## config.mk

```make
export PLATFORM = ihp-sg13g2
export DESIGN_NAME = ssi_encoder_slave
export DESIGN_NICKNAME = d
export VERILOG_FILES = /design/src/rtl/ssi_pkg.sv /design/src/rtl/ssi_clk_sync.sv /design/src/rtl/ssi_encoder_slave.sv
export SDC_FILE = /design/constraint.sdc
export NUM_CORES = 1
export LEC_CHECK = 0
export BUFFER_PORTS_ARGS = -buffer_cell sg13g2_buf_2
export CAP_MARGIN = 20
export CORE_MARGIN = 17
export CORE_UTILIZATION = 40
export DETAILED_ROUTE_END_ITERATION = 7
export PLACE_DENSITY_LB_ADDON = 0.1
export SLEW_MARGIN = 10
export SYNTH_ARGS = -nofsm -noshare
export SYNTH_HDL_FRONTEND = slang
export SYNTH_SLANG_ARGS = --single-unit
```

## constraint.sdc

```tcl
create_clock -name sys_clk -period 0.94 [get_ports sys_clk]
set_input_delay 0.047 -clock sys_clk [delete_from_list [all_inputs] [get_ports sys_clk]]
set_output_delay 0.047 -clock sys_clk [all_outputs]
set_load 0.01 [all_outputs]
```

## src/rtl/ssi_pkg.sv

```systemverilog
// ssi_pkg: shared FSM state type and default parameters for the SSI encoder slave
package ssi_pkg;
    typedef enum logic [1:0] {IDLE, SHIFT, MONO} ssi_state_t;
    localparam int SSI_DATA_WIDTH     = 18;
    localparam int SSI_SYNC_STAGES    = 2;
    localparam int SSI_TIMEOUT_CYCLES = 1000;
endpackage

```

## src/rtl/ssi_clk_sync.sv

```systemverilog
// ssi_clk_sync: SSI clock synchronizer presetting to the idle-high level, with registered edge strobes
module ssi_clk_sync
    import ssi_pkg::*;
#(
    parameter int SYNC_STAGES = SSI_SYNC_STAGES
) (
    input  logic sys_clk,
    input  logic reset,
    input  logic ssi_clk_in,
    output logic level,
    output logic rise,
    output logic fall
);
    logic [SYNC_STAGES-1:0] sync;
    always_ff @(posedge sys_clk) begin
        if (reset) begin
            sync  <= '1;
            level <= 1'b1;
            rise  <= 1'b0;
            fall  <= 1'b0;
        end else begin
            sync  <= {sync[SYNC_STAGES-2:0], ssi_clk_in};
            level <= sync[SYNC_STAGES-1];
            rise  <= sync[SYNC_STAGES-1] & ~level;
            fall  <= ~sync[SYNC_STAGES-1] & level;
        end
    end
endmodule

```

## src/rtl/ssi_encoder_slave.sv

```systemverilog
// ssi_encoder_slave: SSI absolute-encoder emulator shifting a latched position out MSB-first.
// Define SSI_PARITY_EN to append an even-parity bit after the data bits.
module ssi_encoder_slave
    import ssi_pkg::*;
#(
    parameter int DATA_WIDTH     = SSI_DATA_WIDTH,
    parameter int SYNC_STAGES    = SSI_SYNC_STAGES,
    parameter int TIMEOUT_CYCLES = SSI_TIMEOUT_CYCLES
) (
    input  logic                  sys_clk,
    input  logic                  reset,
    input  logic [DATA_WIDTH-1:0] position_in,
    input  logic                  position_valid_in,
    input  logic                  ssi_clk_in,
    output logic                  ssi_data_out,
    output logic                  frame_busy_out,
    output logic                  frame_done_out,
    output logic                  frame_error_out
);
    localparam int BW = $clog2(DATA_WIDTH + 2);
    localparam int TW = $clog2(TIMEOUT_CYCLES + 1);

    ssi_state_t            state_q, state_d;
    logic [DATA_WIDTH-1:0] hold_q, shadow_q, shadow_d, latch_word;
    logic [BW-1:0]         cnt_q, cnt_d;
    logic [TW-1:0]         to_q, to_d;
    logic                  data_q, data_d, done_q, done_d, error_q, error_d;
    logic                  level, rise, fall, timeout;
`ifdef SSI_PARITY_EN
    logic                  par_q, par_d;
`endif

    ssi_clk_sync #(.SYNC_STAGES(SYNC_STAGES)) u_sync (
        .sys_clk   (sys_clk),
        .reset     (reset),
        .ssi_clk_in(ssi_clk_in),
        .level     (level),
        .rise      (rise),
        .fall      (fall)
    );

    // a load coinciding with the latch edge goes straight into the frame
    assign latch_word = position_valid_in ? position_in : hold_q;
    assign timeout    = state_q != IDLE && level && !rise && !fall && to_q == TW'(TIMEOUT_CYCLES - 1);
    assign to_d       = (state_q == IDLE || rise || fall || timeout) ? '0 : level ? to_q + TW'(1) : to_q;

    always_comb begin
        state_d  = state_q;
        data_d   = data_q;
        cnt_d    = cnt_q;
        shadow_d = shadow_q;
        done_d   = 1'b0;
        error_d  = 1'b0;
`ifdef SSI_PARITY_EN
        par_d    = par_q;
`endif
        case (state_q)
            IDLE: begin
                data_d = 1'b1;
                if (fall) begin
                    shadow_d = latch_word;
                    cnt_d    = '0;
                    state_d  = SHIFT;
`ifdef SSI_PARITY_EN
                    par_d    = ^latch_word;
`endif
                end
            end
            SHIFT: begin
                if (timeout) begin
                    error_d = 1'b1;
                    data_d  = 1'b1;
                    state_d = IDLE;
                end else if (rise) begin
                    if (cnt_q < BW'(DATA_WIDTH)) begin
                        data_d   = shadow_q[DATA_WIDTH-1];
                        shadow_d = shadow_q << 1;
                        cnt_d    = cnt_q + BW'(1);
                    end
`ifdef SSI_PARITY_EN
                    else if (cnt_q == BW'(DATA_WIDTH)) begin
                        data_d = par_q;
                        cnt_d  = cnt_q + BW'(1);
                    end
`endif
                    else begin
                        data_d  = 1'b1;
                        state_d = MONO;
                    end
                end
            end
            MONO: begin
                data_d = 1'b1;
                if (timeout) begin
                    done_d  = 1'b1;
                    state_d = IDLE;
                end
            end
            default: begin
                data_d  = 1'b1;
                state_d = IDLE;
            end
        endcase
    end

    always_ff @(posedge sys_clk) begin
        if (reset) begin
            state_q  <= IDLE;
            hold_q   <= '0;
            shadow_q <= '0;
            cnt_q    <= '0;
            to_q     <= '0;
            data_q   <= 1'b1;
            done_q   <= 1'b0;
            error_q  <= 1'b0;
`ifdef SSI_PARITY_EN
            par_q    <= 1'b0;
`endif
        end else begin
            state_q  <= state_d;
            hold_q   <= position_valid_in ? position_in : hold_q;
            shadow_q <= shadow_d;
            cnt_q    <= cnt_d;
            to_q     <= to_d;
            data_q   <= data_d;
            done_q   <= done_d;
            error_q  <= error_d;
`ifdef SSI_PARITY_EN
            par_q    <= par_d;
`endif
        end
    end

    assign ssi_data_out    = data_q;
    assign frame_busy_out  = state_q != IDLE;
    assign frame_done_out  = done_q;
    assign frame_error_out = error_q;
endmodule

```

# After elaboration in Yosys (flattened, before gate mapping)
# Index checks and enable logic that the tools add are counted.
dict set report word_totals {
  out_inout_bits 4
  in_bits 22
  regBits 61
  elab_cells 68
}
dict set report classes {
  n_mux 19
  n_bitwise 6
  order_cmp 1
  addsub 2
  n_eq_ne 10
  reduce_logical 18
}
# cell count
set op_table {}
lappend op_table {{18-bit 2-to-1 mux} 5}
lappend op_table {{18-bit one-hot mux with 2 select lines} 1}
lappend op_table {{5-bit 2-to-1 mux} 4}
lappend op_table {{10-bit by 1-bit adder with 10-bit output (second input constant)} 1}
lappend op_table {{10-bit == test (second input constant)} 1}
lappend op_table {{2-bit 2-to-1 mux} 5}
lappend op_table {{5-bit one-hot mux with 2 select lines} 1}
lappend op_table {{2-bit inequality test (second input constant)} 3}
lappend op_table {{2-bit one-hot mux with 3 select lines} 1}
lappend op_table {{2-bit OR reduction} 3}
lappend op_table {{5-bit by 1-bit adder with 5-bit output (second input constant)} 1}
lappend op_table {{5-bit less-than comparator (second input constant)} 1}
lappend op_table {{5-bit AND reduction} 1}
lappend op_table {{1-bit logical AND} 4}
lappend op_table {{2-bit by 1-bit inequality test with 1-bit output (second input constant)} 2}
lappend op_table {{1-bit NOT} 4}
lappend op_table {{4-bit AND reduction} 1}
lappend op_table {{2-bit nonzero test} 2}
lappend op_table {{1-bit logical OR} 3}
lappend op_table {{3-bit by 2-bit inequality test with 1-bit output (second input constant)} 1}
lappend op_table {{3-bit inequality test (second input constant)} 1}
lappend op_table {{3-bit OR reduction} 1}
lappend op_table {{1-bit AND} 2}
lappend op_table {{2-bit by 1-bit == test with 1-bit output (second input constant)} 1}
lappend op_table {{4 further kinds} 6}

# Logic depth before layout (Yosys ltp)
dict set report logic_depth {
  depth_word 7
  mapped_depth 6
}

# Hierarchy
# From an unflattened synthesis, not the netlist that was laid out.
dict set report hier_totals {
  cells_unflattened 271
  hier_area_um2 5168.6
}
# module area_per_inst_um2 cells_per_inst n_inst
set modules_own_cells {}
lappend modules_own_cells {ssi_encoder_slave 4858.3 258 1}
lappend modules_own_cells {ssi_clk_sync 310.3 13 1}

# Worst setup path before layout
# No wires, ideal clock.
dict set report synth_timing {
  path_kind {register -> register}
  start {reg cnt_q[2]}
  end {reg cnt_q[3]}
  setup_slack_ns -0.008
  t_arrival_ns 0.827
  setup_ns 0.122
  required_ns 0.818
  n_path_buf 1
  stages_incl_launch_ff 6
  period_less_slack_ns 0.948
  path_cell_list {dfrbpq_1 -> or3_1 -> a21o_1 -> buf_4 -> a21oi_2 -> mux2_1}
}
dict set report synth_via {
  elab_chain_len 5
}
# item line_no
set synth_rtl {}
lappend synth_rtl {{start, declared} ssi_encoder_slave.sv:25} ;# logic [BW-1:0] cnt_q, cnt_d;
lappend synth_rtl {{start signal, assigned} ssi_encoder_slave.sv:123} ;# cnt_q <= cnt_d;
lappend synth_rtl {{5-bit by 1-bit adder with 5-bit output} ssi_encoder_slave.sv:78} ;# cnt_d = cnt_q + BW'(1);
lappend synth_rtl {{5-bit 2-to-1 mux} ssi_encoder_slave.sv:75} ;# if (cnt_q < BW'(DATA_WIDTH)) begin
lappend synth_rtl {{5-bit 2-to-1 mux} ssi_encoder_slave.sv:74} ;# end else if (rise) begin
lappend synth_rtl {{5-bit 2-to-1 mux} ssi_encoder_slave.sv:70} ;# if (timeout) begin
lappend synth_rtl {{5-bit one-hot mux with 2 select lines} ssi_encoder_slave.sv:57} ;# case (state_q)
# Several ways; a longest one is shown, not always the timed one. The select of a mux whose other input is x is not followed.
# A chain may end at the register's enable or synchronous reset.

# Final worst setup path
# Ends and elaborated chain as after synthesis.

==> run summary <==
Run status -> finished, violations left
Violations in the final reports -> max-fanout violations
Worst-Margin Slew -> 0.192 ns
Buffers plus inverters on the worst setup path -> 0
TritonCTS sink count -> 61
Area added between synthesis and finish -> 36.0%
Area occupied by multi-input gates -> 2030 um^2
Flip-flop and latch area -> 2990 um^2
Final RePlAce weighted congestion -> 0.464
Worst setup path category -> register to register
IR Drop Worst-Case VDD -> 0.00780 V
Biggest area contributors in the synthesized netlist -> sg13g2_dfrbpq_1, sg13g2_mux2_1, sg13g2_nand3_1, sg13g2_a21oi_1, sg13g2_and2_1
Worst-case setup slack after placement -> -0.0109 ns
Headroom to the max-slew limit -> 0.923
Routed wire length on Metal3 -> 4.02 mm
Number of antenna violations at the first check in global routing -> 0
Total number of H-tree levels -> 4
Final routed DRC violation total -> 0
Worst Slack Setup Final -> 0.00284 ns
Clk slew on worst S/H paths -> 0.03 ns
Setup repair after global routing missed its margin -> true
Clock latency on the worst-skew pair -> 0.33 ns
Leading cell type by number of instances after synthesis -> sg13g2_dfrbpq_1
Share of cells above drive strength 1 -> 0.184
First element of the critical path -> cnt_q[2]
Critical path data required time -> 1.15 ns
Synthesized instance count -> 277
Post-layout minimum cycle time -> 0.937 ns
Post-synth top area share -> 0.573
Area of the core -> 12500 um^2
Register bit count reported by yosys -> 61
Pins over their fanout limit -> 1
Via Count -> 2239
Sequential cell area fraction in the yosys report -> 0.573
Startpoint type of the worst setup path -> register
HP Start -> position_in[17]
CTS tree -> built
Netlist area before placement -> 5220 um^2
Hold Vio Cnt, Final -> 0
Wire length on Metal2 -> 4.73 mm
Class of the tightest hold or removal check -> input pin to register
Metal4 wirelength from detailed routing -> 1 um
Power per cell area -> 828 nW/um^2
Via count of the first global-routing pass -> 2433
Initial Util -> 0.419
Gr usage total -> 0.0576
1st-pass router iterations -> 4
Worst r2r src -> cnt_q[2]
Leakage -> 0.374 uW
Root buffer cell -> sg13g2_buf_4
Upper clock frequency limit -> 1.07 GHz
Number of tap cells inserted -> 0
Average size of a mapped cell -> 18.8 um^2
WP data arrival -> 1.15 ns
Nature of the critical path endpoint -> register
Clk_skew -> 0.00646 ns
Pin count of the biggest net entering global routing -> 17
Critical Path, Cell by Cell -> or3_1 -> a21o_2 -> a21oi_2 -> mux2_1
Row Count -> 29
Vias per std cell -> 5.08
Number of filler cells placed in the layout -> 709
Cell types with the highest counts after synthesis -> sg13g2_dfrbpq_1, sg13g2_nand3_1, sg13g2_a21oi_1, sg13g2_and2_1, sg13g2_nand2_1
First-pass GRT wire length -> 14.2 mm
Largest stage delay, worst path -> 0.22 ns
Routed wire per std cell -> 19.8 um
Fin. max-slew vios -> 0
Die H -> 148 um
Number of distinct standard cells referenced by the synthesized netlist -> 32
Chip Width -> 148 um
Top cell family by delay on the critical path -> compound AO/OA/AOI/OAI gates
Total negative slack -> 0 ns
Total of buffers placed on input and output ports -> 25
Final global-route overflow total -> 0
Iteration-0 DRC Markers -> 70
Count of inserted antenna diode cells -> 0
Dominant cell type by area after synthesis -> sg13g2_dfrbpq_1
Most instantiated flip-flop cell in the synthesis netlist -> sg13g2_dfrbpq_1
IO Count -> 26
Max FO, Critical Path -> 5
Portion of the clock cycle consumed by the worst path in the final layout -> 0.997
Routed Antenna Nets -> 0
Total Power -> 5880 uW
Clk buf depth -> 2
Max-cap violation count -> 0
Share of the core filled with cells -> 0.569
Worst-path cell with the longest stage delay -> sg13g2_a21o_2
Drt total wl -> 8.75 mm
Half-perimeter wire length after detailed placement -> 6.51 mm
Synthesis warning total -> 1
Num CTS Buffers -> 17
Area of the die -> 22000 um^2
Final setup violation count -> 0
Count of nets after finishing -> 462
-- flip-flops by register name, indices dropped and copies added (netlist names) --
name / cells
u_sync.rise: 1
shadow_q: 18
hold_q: 18
to_q: 10
ssi_data_out: 1
frame_error_out: 1
frame_done_out: 1
cnt_q: 5
u_sync.sync: 2
state_q: 2
u_sync.fall: 1
u_sync.level: 1
-- what timing repair did --
item | CTS | global route
gates resized for setup | 1 | 21
hold buffers | 15 | 2
setup endpoints to repair | 6 | 36
setup buffers | 3 | 6
pin swaps | 1 | 34
endpoints found under the hold margin | 15 | 2
-- logic make-up (layout without fill, tap and decap cells) --
logic type / after synthesis / in the layout / synth area share
buffers and inverters: 22 / 126 / 0.0410
XOR/XNOR: 10 / 10 / 0.0278
multiplexers: 18 / 18 / 0.0626
AND/OR/NAND/NOR: 122 / 122 / 0.212
other: 1 / 61 / 0.00139
flip-flops: 61 / 61 / 0.573
AO/OA/AOI/OAI: 43 / 43 / 0.0823
-- worst reg2reg max path: cells and delay by family, from the launching register on --
family | cells | stage delay, ns
flip-flops | 1 | 0.17
AO/OA/AOI/OAI | 2 | 0.30
multiplexers | 1 | 0.16
AND/OR/NAND/NOR | 1 | 0.19
-- worst paths after layout --
path | endpoint | cells past startpoint | slack, ns
worst max-delay path | cnt_q[3] | 4 | 0.003
worst min-delay path | hold_q[17] | 3 | 0.009
worst max register to register | cnt_q[3] | 4 | 0.003
worst min register to register | u_sync.rise | 1 | 0.28
-- placed cells by master, fill, tap and decap left out, drive strengths merged, types with 2 or more instances in the layout --
cell type / n
and2: 20
xnor2: 2
a21o: 2
nand2: 21
nor2b: 4
dlygate4sd3: 17
nor3: 2
and3: 3
inv: 8
or3: 2
o21ai: 9
a22oi: 9
dfrbpq: 61
mux2: 18
a21oi: 22
nand4: 9
and4: 3
nand3: 28
nor2: 15
tiehi: 61
xor2: 8
buf: 101
nand2b: 10
or2: 3
-- power by group --
part	total, uW	switching, uW	internal, uW
logic	303	134	169
clock network	2000	707	1290
registers	3580	13.2	3570
total	5880	855	5030
-- layer usage --
metal / vias to the layer above / part of all wire / global-route usage
Metal5: - / 0 / 0
Metal4: 0 / 0.00011 / 0
Metal3: 2 / 0.46 / 0.101
Metal2: 952 / 0.54 / 0.132
Metal1: 1285 / - / -
-- cell type report --
cell class	count	area share
clock inverter	3	0.00230
clock buffer	17	0.0552
timing repair buffer	101	0.169
sequential	61	0.421
multi-input combinational	193	0.286
inverter	5	0.00383
tie	61	0.0623
-- metrics by stage --
stage | instances | cell area, um^2 | hold slack (ns)
after global placement | 395 | 6220 | 0.212
after detailed placement | 395 | 6220 | 0.215
after CTS | 433 | 6900 | 0.00329
after floorplan | 337 | 5670 | 0.152
after global routing | 441 | 7100 | 0.00451
final | 441 | 7100 | 0.00878
No activity file was read; power rests on OpenSTA's default activity.
